`config.mk`:
```
export PLATFORM = ihp-sg13g2
export DESIGN_NAME = tamagotchi_input_sched
export DESIGN_NICKNAME = d
export VERILOG_FILES = /design/src/rtl/tamagotchi_pkg.sv /design/src/rtl/btn_debounce.sv /design/src/rtl/hold_timer.sv /design/src/rtl/tamagotchi_input_sched.sv
export SDC_FILE = /design/constraint.sdc
export NUM_CORES = 1
export LEC_CHECK = 0
export ABC_AREA = 1
export BUFFER_PORTS_ARGS = -buffer_cell sg13g2_buf_2
export CORE_MARGIN = 20
export CORE_UTILIZATION = 50
export DETAILED_ROUTE_END_ITERATION = 8
export PLACE_DENSITY = 0.71
export SLEW_MARGIN = 15
export SYNTH_ARGS = -nofsm -noshare
export SYNTH_HDL_FRONTEND = slang
export SYNTH_HIERARCHICAL = 1
export SYNTH_SLANG_ARGS = --single-unit
```
`constraint.sdc`:
```
create_clock -name clk -period 1.4 [get_ports clk]
set_input_delay 0.07 -clock clk [delete_from_list [all_inputs] [get_ports clk]]
set_output_delay 0.07 -clock clk [all_outputs]
set_load 0.005 [all_outputs]
```
`src/rtl/tamagotchi_pkg.sv`:
```
// Shared constants for the tamagotchi front end: stat indices, hold-FSM states, saturation limit.
// Pure declarations; no logic, no latency, no flow control.
package tamagotchi_pkg;

  localparam int SALUD     = 0;
  localparam int ENERGIA   = 1;
  localparam int HAMBRE    = 2;
  localparam int DIVERSION = 3;

  localparam logic [2:0] SAT_CNT = 3'd7;

  typedef enum logic [1:0] {
    IDLE,
    HOLD,
    FIRED
  } hold_state_t;

endpackage

```
`src/rtl/btn_debounce.sv`:
```
// One raw button: 2-flop synchroniser, stable-count debouncer, rise pulse in the first high cycle.
// Latency 2 + DB_CYCLES cycles from raw change to level change; no backpressure.
module btn_debounce #(
  parameter int DB_CYCLES = 500_000
) (
  input  logic clk,
  input  logic rst_n,
  input  logic raw,
  output logic level,
  output logic rise
);

  localparam int CW = $clog2(DB_CYCLES + 1);

  logic          sync_a;
  logic          sync_b;
  logic [CW-1:0] stable_cnt;

  always_ff @(posedge clk) begin
    if (!rst_n) begin
      sync_a     <= 1'b0;
      sync_b     <= 1'b0;
      level      <= 1'b0;
      rise       <= 1'b0;
      stable_cnt <= '0;
    end else begin
      sync_a <= raw;
      sync_b <= sync_a;
      rise   <= 1'b0;
      // Any sample agreeing with the current level restarts the stability window.
      if (sync_b == level) begin
        stable_cnt <= '0;
      end else if (stable_cnt == CW'(DB_CYCLES - 1)) begin
        stable_cnt <= '0;
        level      <= sync_b;
        rise       <= sync_b;
      end else begin
        stable_cnt <= stable_cnt + 1'b1;
      end
    end
  end

endmodule

```
`src/rtl/hold_timer.sv`:
```
// Measures whole seconds a debounced button is held (private second counter, saturating at 7).
// req pulses in the cycle count reaches HOLD_SEC; release clears count one cycle later; no backpressure.
module hold_timer
  import tamagotchi_pkg::*;
#(
  parameter int TICK_DIV = 50_000_000,
  parameter int HOLD_SEC = 5
) (
  input  logic       clk,
  input  logic       rst_n,
  input  logic       level,
  input  logic       rise,
  output logic [2:0] count,
  output logic       req
);

  localparam int SW = $clog2(TICK_DIV);

  hold_state_t   state;
  hold_state_t   state_nxt;
  logic [SW-1:0] sub;
  logic [SW-1:0] sub_nxt;
  logic [2:0]    count_nxt;
  logic          req_nxt;
  logic          sec_done;

  assign sec_done = (sub == SW'(TICK_DIV - 1));

  always_ff @(posedge clk) begin
    if (!rst_n) begin
      state <= IDLE;
      sub   <= '0;
      count <= '0;
      req   <= 1'b0;
    end else begin
      state <= state_nxt;
      sub   <= sub_nxt;
      count <= count_nxt;
      req   <= req_nxt;
    end
  end

  always_comb begin
    state_nxt = state;
    sub_nxt   = sub;
    count_nxt = count;
    req_nxt   = 1'b0;
    case (state)
      IDLE: begin
        if (rise) begin
          state_nxt = HOLD;
          sub_nxt   = '0;
          count_nxt = '0;
        end
      end
      HOLD, FIRED: begin
        if (!level) begin
          state_nxt = IDLE;
          sub_nxt   = '0;
          count_nxt = '0;
        end else begin
          // Seconds are measured from the press, independent of the shared tick.
          sub_nxt = sec_done ? '0 : sub + 1'b1;
          if (sec_done) begin
            if (count != SAT_CNT) count_nxt = count + 1'b1;
            if (state == HOLD && count_nxt == 3'(HOLD_SEC)) begin
              state_nxt = FIRED;
              req_nxt   = 1'b1;
            end
          end
        end
      end
      default: begin
        state_nxt = IDLE;
        sub_nxt   = '0;
        count_nxt = '0;
      end
    endcase
  end

endmodule

```
`src/rtl/tamagotchi_input_sched.sv`:
```
// Button front end, 1 s time base, hold timers, round-robin care arbiter and decay-strobe scheduler.
// Grants/strobes are registered one-hot pulses one cycle after their cause; pending bits queue contention, no backpressure.
module tamagotchi_input_sched
  import tamagotchi_pkg::*;
#(
  parameter int TICK_DIV    = 50_000_000,
  parameter int DB_CYCLES   = 500_000,
  parameter int HOLD_SEC    = 5,
  parameter int P_SALUD     = 120,
  parameter int P_ENERGIA   = 100,
  parameter int P_HAMBRE    = 70,
  parameter int P_DIVERSION = 50
) (
  input  logic       clk,
  input  logic       rst_n,
  input  logic [3:0] btn_care,
  input  logic       btn_reset,
  input  logic       btn_test,
  input  logic       test_mode_i,
  output logic       tick_1s,
  output logic [3:0] care_grant,
  output logic [1:0] sel,
  output logic [2:0] count_reset,
  output logic [2:0] count_test,
  output logic       reset_req,
  output logic       test_req,
  output logic [3:0] decay_strobe
);

  localparam int P_MAX_A = (P_SALUD > P_ENERGIA) ? P_SALUD : P_ENERGIA;
  localparam int P_MAX_B = (P_HAMBRE > P_DIVERSION) ? P_HAMBRE : P_DIVERSION;
  localparam int P_MAX   = (P_MAX_A > P_MAX_B) ? P_MAX_A : P_MAX_B;
  localparam int SEC_W   = ($clog2(P_MAX) < 1) ? 1 : $clog2(P_MAX);
  localparam int DIV_W   = $clog2(TICK_DIV);

  logic [3:0] care_level_unused;
  logic [3:0] care_rise;
  logic       rst_level;
  logic       rst_rise;
  logic       tst_level;
  logic       tst_rise;

  for (genvar g = 0; g < 4; g++) begin : g_care_db
    btn_debounce #(.DB_CYCLES(DB_CYCLES)) u_db (
      .clk   (clk),
      .rst_n (rst_n),
      .raw   (btn_care[g]),
      .level (care_level_unused[g]),
      .rise  (care_rise[g])
    );
  end

  btn_debounce #(.DB_CYCLES(DB_CYCLES)) u_db_reset (
    .clk   (clk),
    .rst_n (rst_n),
    .raw   (btn_reset),
    .level (rst_level),
    .rise  (rst_rise)
  );

  btn_debounce #(.DB_CYCLES(DB_CYCLES)) u_db_test (
    .clk   (clk),
    .rst_n (rst_n),
    .raw   (btn_test),
    .level (tst_level),
    .rise  (tst_rise)
  );

  hold_timer #(.TICK_DIV(TICK_DIV), .HOLD_SEC(HOLD_SEC)) u_hold_reset (
    .clk   (clk),
    .rst_n (rst_n),
    .level (rst_level),
    .rise  (rst_rise),
    .count (count_reset),
    .req   (reset_req)
  );

  hold_timer #(.TICK_DIV(TICK_DIV), .HOLD_SEC(HOLD_SEC)) u_hold_test (
    .clk   (clk),
    .rst_n (rst_n),
    .level (tst_level),
    .rise  (tst_rise),
    .count (count_test),
    .req   (test_req)
  );

  logic [DIV_W-1:0] div_cnt;

  always_ff @(posedge clk) begin
    if (!rst_n) begin
      div_cnt <= '0;
      tick_1s <= 1'b0;
    end else if (div_cnt == DIV_W'(TICK_DIV - 1)) begin
      div_cnt <= '0;
      tick_1s <= 1'b1;
    end else begin
      div_cnt <= div_cnt + 1'b1;
      tick_1s <= 1'b0;
    end
  end

  // Care arbiter: round-robin over pending presses, search starts just after the last winner.
  logic [3:0] care_pend;
  logic [3:0] care_req;
  logic [3:0] grant_nxt;
  logic [1:0] ptr;
  logic [1:0] grant_idx;
  logic [1:0] cand;

  always_comb begin
    care_req  = care_pend | care_rise;
    grant_nxt = '0;
    grant_idx = ptr;
    cand      = ptr;
    for (int k = 1; k <= 4; k++) begin
      cand = ptr + 2'(k);
      if (grant_nxt == 4'b0 && care_req[cand]) begin
        grant_nxt[cand] = 1'b1;
        grant_idx       = cand;
      end
    end
  end

  always_ff @(posedge clk) begin
    if (!rst_n) begin
      care_pend  <= '0;
      care_grant <= '0;
      ptr        <= 2'd3;
      sel        <= '0;
    end else if (reset_req) begin
      care_pend  <= '0;
      care_grant <= '0;
      ptr        <= 2'd3;
    end else begin
      care_grant <= grant_nxt;
      care_pend  <= care_req & ~grant_nxt;
      if (grant_nxt != 4'b0) begin
        ptr <= grant_idx;
        sel <= grant_idx;
      end
    end
  end

  function automatic logic [SEC_W-1:0] last_sec(input int i);
    case (i)
      SALUD:     return SEC_W'(P_SALUD - 1);
      ENERGIA:   return SEC_W'(P_ENERGIA - 1);
      HAMBRE:    return SEC_W'(P_HAMBRE - 1);
      DIVERSION: return SEC_W'(P_DIVERSION - 1);
      default:   return '0;
    endcase
  endfunction

  logic [3:0][SEC_W-1:0] sec_cnt;
  logic [3:0]            expire;
  logic [3:0]            decay_pend;
  logic [3:0]            decay_req;
  logic [3:0]            strobe_nxt;
  logic                  advance;

  assign advance = tick_1s & ~test_mode_i;

  // Lowest pending index wins, so simultaneous expiries drain in index order.
  always_comb begin
    expire = '0;
    for (int i = 0; i < 4; i++) begin
      expire[i] = advance && (sec_cnt[i] == last_sec(i));
    end
    decay_req  = decay_pend | expire;
    strobe_nxt = decay_req & (~decay_req + 4'd1);
  end

  always_ff @(posedge clk) begin
    if (!rst_n || reset_req) begin
      sec_cnt      <= '0;
      decay_pend   <= '0;
      decay_strobe <= '0;
    end else begin
      for (int i = 0; i < 4; i++) begin
        if (advance) sec_cnt[i] <= expire[i] ? '0 : sec_cnt[i] + 1'b1;
      end
      decay_pend   <= decay_req & ~strobe_nxt;
      decay_strobe <= strobe_nxt;
    end
  end

endmodule

```
==> metrics.yaml, run 1 <==
grt:
  track_usage_pct: 7.015
  grt_pass1_wl_um: 60800
  grt_max_degree: 9
  grt_pass1_vias: 10930
  antenna_found_initial: 0
  grt.overflow.total: 0
drt:
  routed_wl_um: 38070
  dr_wl_metal4_um: 953
  drt-pass1-iter-count: 4
  final_antenna_net_count: 0
  wl_metal2_um: 22300
  vias_per_cell: 5.108
  drc: 0
  dr.max_layer_used: "Metal4"
  drt_iter0_drc: 433
  wl_per_cell_um: 17.20
  wl_metal3_um: 14820
  num_vias: 11310
yosys:
  synth_seq_area_share_pct: 55.88
  netlist_area_um2: 24200
  synth-seq-cells: 276
  ys_types: 35
  postSynthCellCount: 1569
  syn_area_per_cell_um2: 15.42
  yosysWarnings: 11
  synth-main-ff-cell: "dfrbpq_1"
power_and_ir_drop:
  ir_worst_vdd_v: 0.01246
  pwr-share-clk_pct: 35.3
  pwr-share-seq_pct: 55.6
  p_int_mw: 16.22
  leakage_nw: 1142
  powerDensity_nw_per_um2: 620.5
  p_total_mw: 19.63
  power_switching_mw: 3.417
  swShare_pct: 17.40
  pwr-share-comb_pct: 9.0
clock_network:
  clk_latency_ps: 310
  cts_buffers: 44
  cts_tree: "built"
  h-tree-depth: 3
  cts-root-buf: "buf_8"
  clock_path_buffers: 3
  clock_sinks: 276
  path_clk_slew_ps: 30
timing:
  drv_fanout: 0
  drv_slew: 0
  maxSlewHeadroom_pct: 90.31
  hold_viol: 0
  setup_viol: 43
  fin_crit_ps: 1648
  rsz0062_at_grt: "true"
  worst_slew_pin_slew_ps: 243.0
  fmax_mhz: 606.8
  fin_worst_skew_ps: 9.025
  setup_slack_ps: -248.1
  fin_crit_sh_pct: 117.7
setup_path:
  cp_common_cell: "nand2_2"
  crit_type: "reg2reg"
  critPathCaptureType: "flop"
  required_ps: 1590
  worst-path-buf-inv: 2
  crit_start: "ptr[0]"
  r2r_start: "ptr[0]"
  arrival_ps: 1840
  path_max_fanout: 7
  critPathSlowestCell: "dfrbpq_2"
  critical-path-max-stage-delay_ps: 230
  critical_path.top_delay_family: "simple AND/OR/NAND/NOR gates"
  path_cells: "inv_4 > nand2_2 > nand2_2 > nand3_1 > buf_1 > nand2_2 > nor2b_2 > nor2b_2 > nand2_2 > nand2_2 > nor2_2 > nand3_1 > nand2b_1 > nor2_2 > nand2_2 > nand2_2 > nand2b_1 > nor2b_1"
  startpoint_type: "flop"
outcome:
  status: "finished with violations"
  violations: "negative setup slack"
floorplan:
  n_tap_cell: 0
  rows: 57
  io_pins: 28
  start_util_pct: 51.20
  die-area_um2: 67590
  die_width_um: 260.0
  core_area_um2: 47260
  dieHeight_um: 260.0
run:
  maxCapViolations: 0
final_layout:
  antennaDiodeCount: 0
  regArea_um2: 13570
  fillCellCount: 2336
  drive_gt1_share_pct: 18.79
  syn2layout_area_growth_pct: 30.78
  fin_nets: 2219
  multi_input_area_um2: 9852
placed_design:
  port_buffers: 27
  dp_slack_ps: -210.9
  place_hpwl_um: 26390
  gp_congestion: 0.4867
worst_hold_path:
  min_from: "rst_n"
  min_path_type: "in2reg"
[cells in the mapped netlist, types with 9 or more instances]
cell      instances  area, um2
a21oi_1          60      544.3
and2_1           10      90.72
buf_1            15      108.9
dfrbpq_1        276      13520
inv_1           241       1312
nand2_1         169       1227
nand2_2          22      239.5
nand2b_1         24      217.7
nand3_1          55      499.0
nand4_1          37      402.8
nor2_1          272       1974
nor2_2           19      206.8
nor2b_1          29      263.1
nor2b_2          24      304.8
nor3_1          188       1706
nor3_2           24      391.9
nor4_1           22      239.5
o21ai_1          25      226.8
tiehi             9      65.32
[per-stage QoR]
stage	hold slack [ps]	utilization (%)	instances	setup TNS (ps)	area, um2
finish	54.93	66.95	2214	-3253	31650
global route	50.84	66.95	2214	-10630	31650
CTS	43.25	64.32	2154	-837.4	30400
detailed placement	220.3	58.60	2040	-1086	27700
global placement	216.8	58.60	2040	-159.1	27700
floorplan	149.4	-	1836	-545.7	26150
[tightest hold or removal path: cells and delay by family]
family          cells  cell delay [ps]
compound gates      1               40
buf+inv             2              210
[path summary, 6_finish.rpt]
kind                       end  slack, ps  cells after the start
min reg2reg  u_db_reset/sync_b        260                      2
max                     sel[0]       -250                     18
min           u_db_reset/level         50                      3
max reg2reg             sel[0]       -250                     18
[logic make-up (layout without fill, tap and decap cells)]
group                     count (synthesis)  after routing  share of synthesized area (%)
buffers and inverters                   261            639                          6.111
and+or+nand+nor                         916            916                          33.32
muxes                                     1              1                        0.07499
other                                     9            276                         0.2699
AOI/OAI and AO/OA                        99             99                          3.921
DFF                                     276            276                          55.88
xor gates and xnor gates                  7              7                         0.4199
[sequential cells by signal, summed over array words and instances (netlist names), 2 cells and up]
register and count:
sel 2, g_care_db.u_db/sync_a 4, div_cnt 26, g_care_db.u_db/level 4, u_db_reset/stable_cnt 19, u_hold_reset/count 3
u_hold_reset/state 2, decay_pend 3, g_care_db.u_db/sync_b 4, u_hold_reset/sub 26, u_hold_test/sub 26, u_hold_test/state 2
ptr 2, sec_cnt 28, u_db_test/stable_cnt 19, g_care_db.u_db/stable_cnt 76, care_grant 4, g_care_db.u_db/rise 4
care_pend 4, decay_strobe 4, u_hold_test/count 3
[power groups by stage]
stage	combinational, mW	clock, mW	sequential (mW)
finish	1.77	6.94	10.9
global route	1.96	7.34	10.9
CTS	1.59	7.06	10.9
detailed placement	1.37	0	11.0
global placement	1.34	0	11.0
floorplan	0.893	0	11.0
[per-layer routing]
layer | track usage [%] | vias up
Metal5 | 0 | -
Metal4 | 0.1337 | 0
Metal3 | 10.49 | 197
Metal1 | - | 6312
Metal2 | 18.29 | 4801
[what timing repair did]
item,4_1_cts,5_1_grt
hold buffers,6,0
setup buffers,60,88
hold endpoints to repair,6,0
gates resized for setup,35,194
setup endpoints to repair,36,167
pin swaps,23,65
[final cells by class]
class	count	share of cell area, %
inverter	244	4.369
multi-input combinational	1023	31.13
clock inverter	1	0.03440
tie	276	6.330
timing repair buffer	345	8.847
sequential	276	42.88
clock buffer	49	6.404
[cell usage in the layout, fill, tap and decap left out, types with 37 or more instances in the layout]
master,instances
inv_1,220
a21oi_1,50
nand4_1,37
dfrbpq_1,249
nand2_1,138
nor2_2,57
tiehi,276
nand3_1,55
nor2_1,234
nor3_1,146
nor3_2,66
buf_1,260
buf_2,71
buf_16,40
nand2_2,53
Power figures use the tool's default switching activity.
==> run 2, diff against run 1 <==
--- a/config.mk
+++ b/config.mk
@@ -10,9 +10,8 @@
 export CORE_MARGIN = 20
 export CORE_UTILIZATION = 50
 export DETAILED_ROUTE_END_ITERATION = 8
-export PLACE_DENSITY = 0.71
+export PLACE_DENSITY = 0.72
 export SLEW_MARGIN = 15
 export SYNTH_ARGS = -nofsm -noshare
 export SYNTH_HDL_FRONTEND = slang
-export SYNTH_HIERARCHICAL = 1
 export SYNTH_SLANG_ARGS = --single-unit
==> metrics.yaml, run 2 <==
outcome:
  status: "finished with violations"
  violations: "negative setup slack"
final_layout:
  final_cell_mix: "buf_1 (364), tiehi (276), dfrbpq_1 (257)"
  drive_gt1_share_pct: 22.43  # +3.6 points
  top_register: "g_care_db.u_db.stable_cnt"
  antennaDiodeCount: 0  # unchanged
  fillCellCount: 2090  # -11%
  syn2layout_area_growth_pct: 38.19
  largest_register_ffs: 76  # unchanged
  fin_nets: 2297  # +3.5%
  layout_commonest_cell: "buf_1"
  final_area_um2: 32660  # +3.2%
  final_core_util_pct: 71.11  # +4.2 points
  reg_top3: "g_care_db.u_db.stable_cnt x76, sec_cnt x28"
drt:
  drc: 0  # unchanged
  num_vias: 11570  # +2.3%
  drt_iter0_drc: 544  # +26%
  wl_per_cell_um: 17.92  # +4.2%
  routed_wl_um: 41080  # +7.9%
  drt-pass1-iter-count: 5  # +1
  final_antenna_net_count: 0  # unchanged
  vias_per_cell: 5.048  # -1.2%
placed_design:
  gp_congestion: 0.4673  # -4.0%
  port_buffers: 27  # unchanged
  place_hpwl_um: 26540  # +0.59%
  post_dp_cell_area_um2: 27840  # +0.52%
clock_network:
  clock_path_buffers: 3  # unchanged
  cts_buffers: 44  # unchanged
  clk_latency_ps: 300  # about the same
  h-tree-depth: 3  # unchanged
  clock_sinks: 276  # unchanged
  cts_tree: "built"
  cts-root-buf: "buf_8"
  path_clk_slew_ps: 30  # about the same
yosys:
  netlist_top_cells_count: "nor2_1 (281), dfrbpq_1 (276), inv_1 (233)"
  synth-main-ff-cell: "dfrbpq_1"
  yosys.area.top_type: "dfrbpq_1"
  synth-seq-cells: 276  # unchanged
  ys_types: 32  # -8.6%
  netlist_area_um2: 23630  # -2.3%
  post-synth-top-count-cell: "nor2_1"
  synthTopCellsByArea: "dfrbpq_1 (57%), nor2_1 (8.6%), nor3_1 (7.8%)"
  postSynthCellCount: 1515  # -3.4%
  yosysTopAreaCellShare_pct: 57.21  # +1.3 points
  synth_seq_area_share_pct: 57.21  # +1.3 points
  yosysWarnings: 1  # -10
  syn_area_per_cell_um2: 15.60  # +1.2%
grt:
  antenna_found_initial: 0  # unchanged
  grt_max_degree: 9  # unchanged
  grt.overflow.total: 0  # unchanged
  track_usage_pct: 8.160  # +1.1 points
  grt_pass1_wl_um: 67640  # +11%
  grt_pass1_vias: 11880  # +8.7%
floorplan:
  core_area_um2: 45930  # -2.8%
  dieHeight_um: 257.4  # -0.99%
  start_util_pct: 51.46  # +0.27 points
  die-area_um2: 66260  # -2.0%
  io_pins: 28  # unchanged
  die_width_um: 257.4  # -0.99%
  n_tap_cell: 0  # unchanged
  rows: 56  # -1.8%
power_and_ir_drop:
  ir_worst_vdd_v: 0.02246  # +80%
  p_total_mw: 19.40  # -1.2%
  leakage_nw: 1027  # -10%
  powerDensity_nw_per_um2: 594.1  # -4.3%
setup_path:
  crit_type: "reg2reg"
  path_cells: "inv_1 > nor3_2 > nand3_1 > nor2b_2 > nand2_2 > nor2_2 > nand3_1 > nor3_2 > nand3_1 > nor3_2 > nand3_1 > nor2b_1 > nor2_1"
  arrival_ps: 1850  # about the same
  startpoint_type: "flop"
  cp_common_cell: "nand3_1"
  critPathCaptureType: "flop"
  path_max_fanout: 5  # -2
  critical-path-max-stage-delay_ps: 180  # -50 ps
  required_ps: 1570  # -20 ps
  critPathSlowestCell: "dfrbpq_1"
timing:
  setup_tns_ps: -9494  # -6241 ps
  fin_crit_sh_pct: 119.6  # +1.9 points
  drv_fanout: 0  # unchanged
  fin_crit_ps: 1675  # +26.60 ps
  fmax_mhz: 597.1  # -1.6%
  rsz0062_at_grt: "true"
  setup_viol: 82  # +91%
  setup_slack_ps: -274.7  # -26.60 ps
  drv_slew: 0  # unchanged
  hold_viol: 0  # unchanged
  worst_slew_pin_slew_ps: 224.6  # -18.41 ps
  fin_worst_skew_ps: 8.990  # -0.03517 ps
  maxSlewHeadroom_pct: 91.04  # +0.73 points
worst_hold_path:
  min_path_type: "in2reg"
run:
  maxCapViolations: 0  # unchanged
## run 2: changes by cell type after synthesis, moves of 13 or more
| cell | delta |
|---|---|
| nand4_1 | -13 |
| a21oi_1 | -21 |
| nand3_1 | -15 |
| nor3_1 | +16 |
| nand2b_1 | -14 |
| nor2b_1 | -13 |
| buf_1 | +13 |
## run 2: repair_timing
item | 4_1_cts | 5_1_grt
endpoints found under the setup margin | 75 | 182
pin swaps | 68 | 98
endpoints found under the hold margin | 6 | 0
setup buffers | 254 | 78
gates resized for setup | 96 | 215
hold buffers | 6 | 0
## run 2: worst paths after layout
check	start	end	slack, ps	depth (start not counted)
worst max-delay path	u_hold_reset.sub[3]	u_hold_reset.sub[21]	-270	13
worst min-delay path	test_mode_i	sec_cnt[0]	80	5
worst max register to register	u_hold_reset.sub[3]	u_hold_reset.sub[21]	-270	13
worst min register to register	g_care_db[0].u_db.sync_a	g_care_db[0].u_db.sync_b	260	2
## run 2: cell families (layout without fill, tap and decap cells)
logic type	Yosys count	count (layout)	synth area share [%]
AOI/OAI and AO/OA	77	77	3.093
DFF	276	276	57.21
other	1	276	0.03071
xor gates and xnor gates	18	18	1.105
buffers and inverters	269	771	6.664
and+or+nand+nor	874	874	31.90
## run 2: cell type report
type | instances | area, um2 | share of cell area [%]
clock inverters | 1 | 10.89 | 0.03333
multi-input cells | 969 | 9596 | 29.38
tie cells | 276 | 2003 | 6.133
inverters | 235 | 1401 | 4.289
clock buffers | 49 | 2027 | 6.206
flip-flops and latches | 276 | 13560 | 41.51
repair buffers | 486 | 4066 | 12.45
## run 2: routing by layer
metal   GRT usage (%)  vias up  wire length, um
Metal1              -     6366                -
Metal2          22.64     4970            24740
Metal3          11.08      235            14980
Metal4         0.2039        0             1355
Metal5              0        -                0
## run 2: power by group
part	switching, mW	internal [mW]
Combinational	0.940	0.601
Clock	2.29	4.61
Sequential	0.0834	10.9
## run 2: critical path, delay by kind of cell, from the launching register on
family,cells,cell delay [ps]
buf+inv,1,60
flops,1,180
simple gates,12,1310
## run 2: metrics by stage
step / worst slack, ps / hold slack (ps) / instances
after floorplan: -203.2 / 153.1 / 1790
after global routing: -419.4 / 64.80 / 2292
after detailed placement: -263.3 / 231.1 / 2057
after global placement: -158.4 / 226.1 / 2057
final: -274.7 / 77.65 / 2292
after CTS: -154.8 / 70.04 / 2347
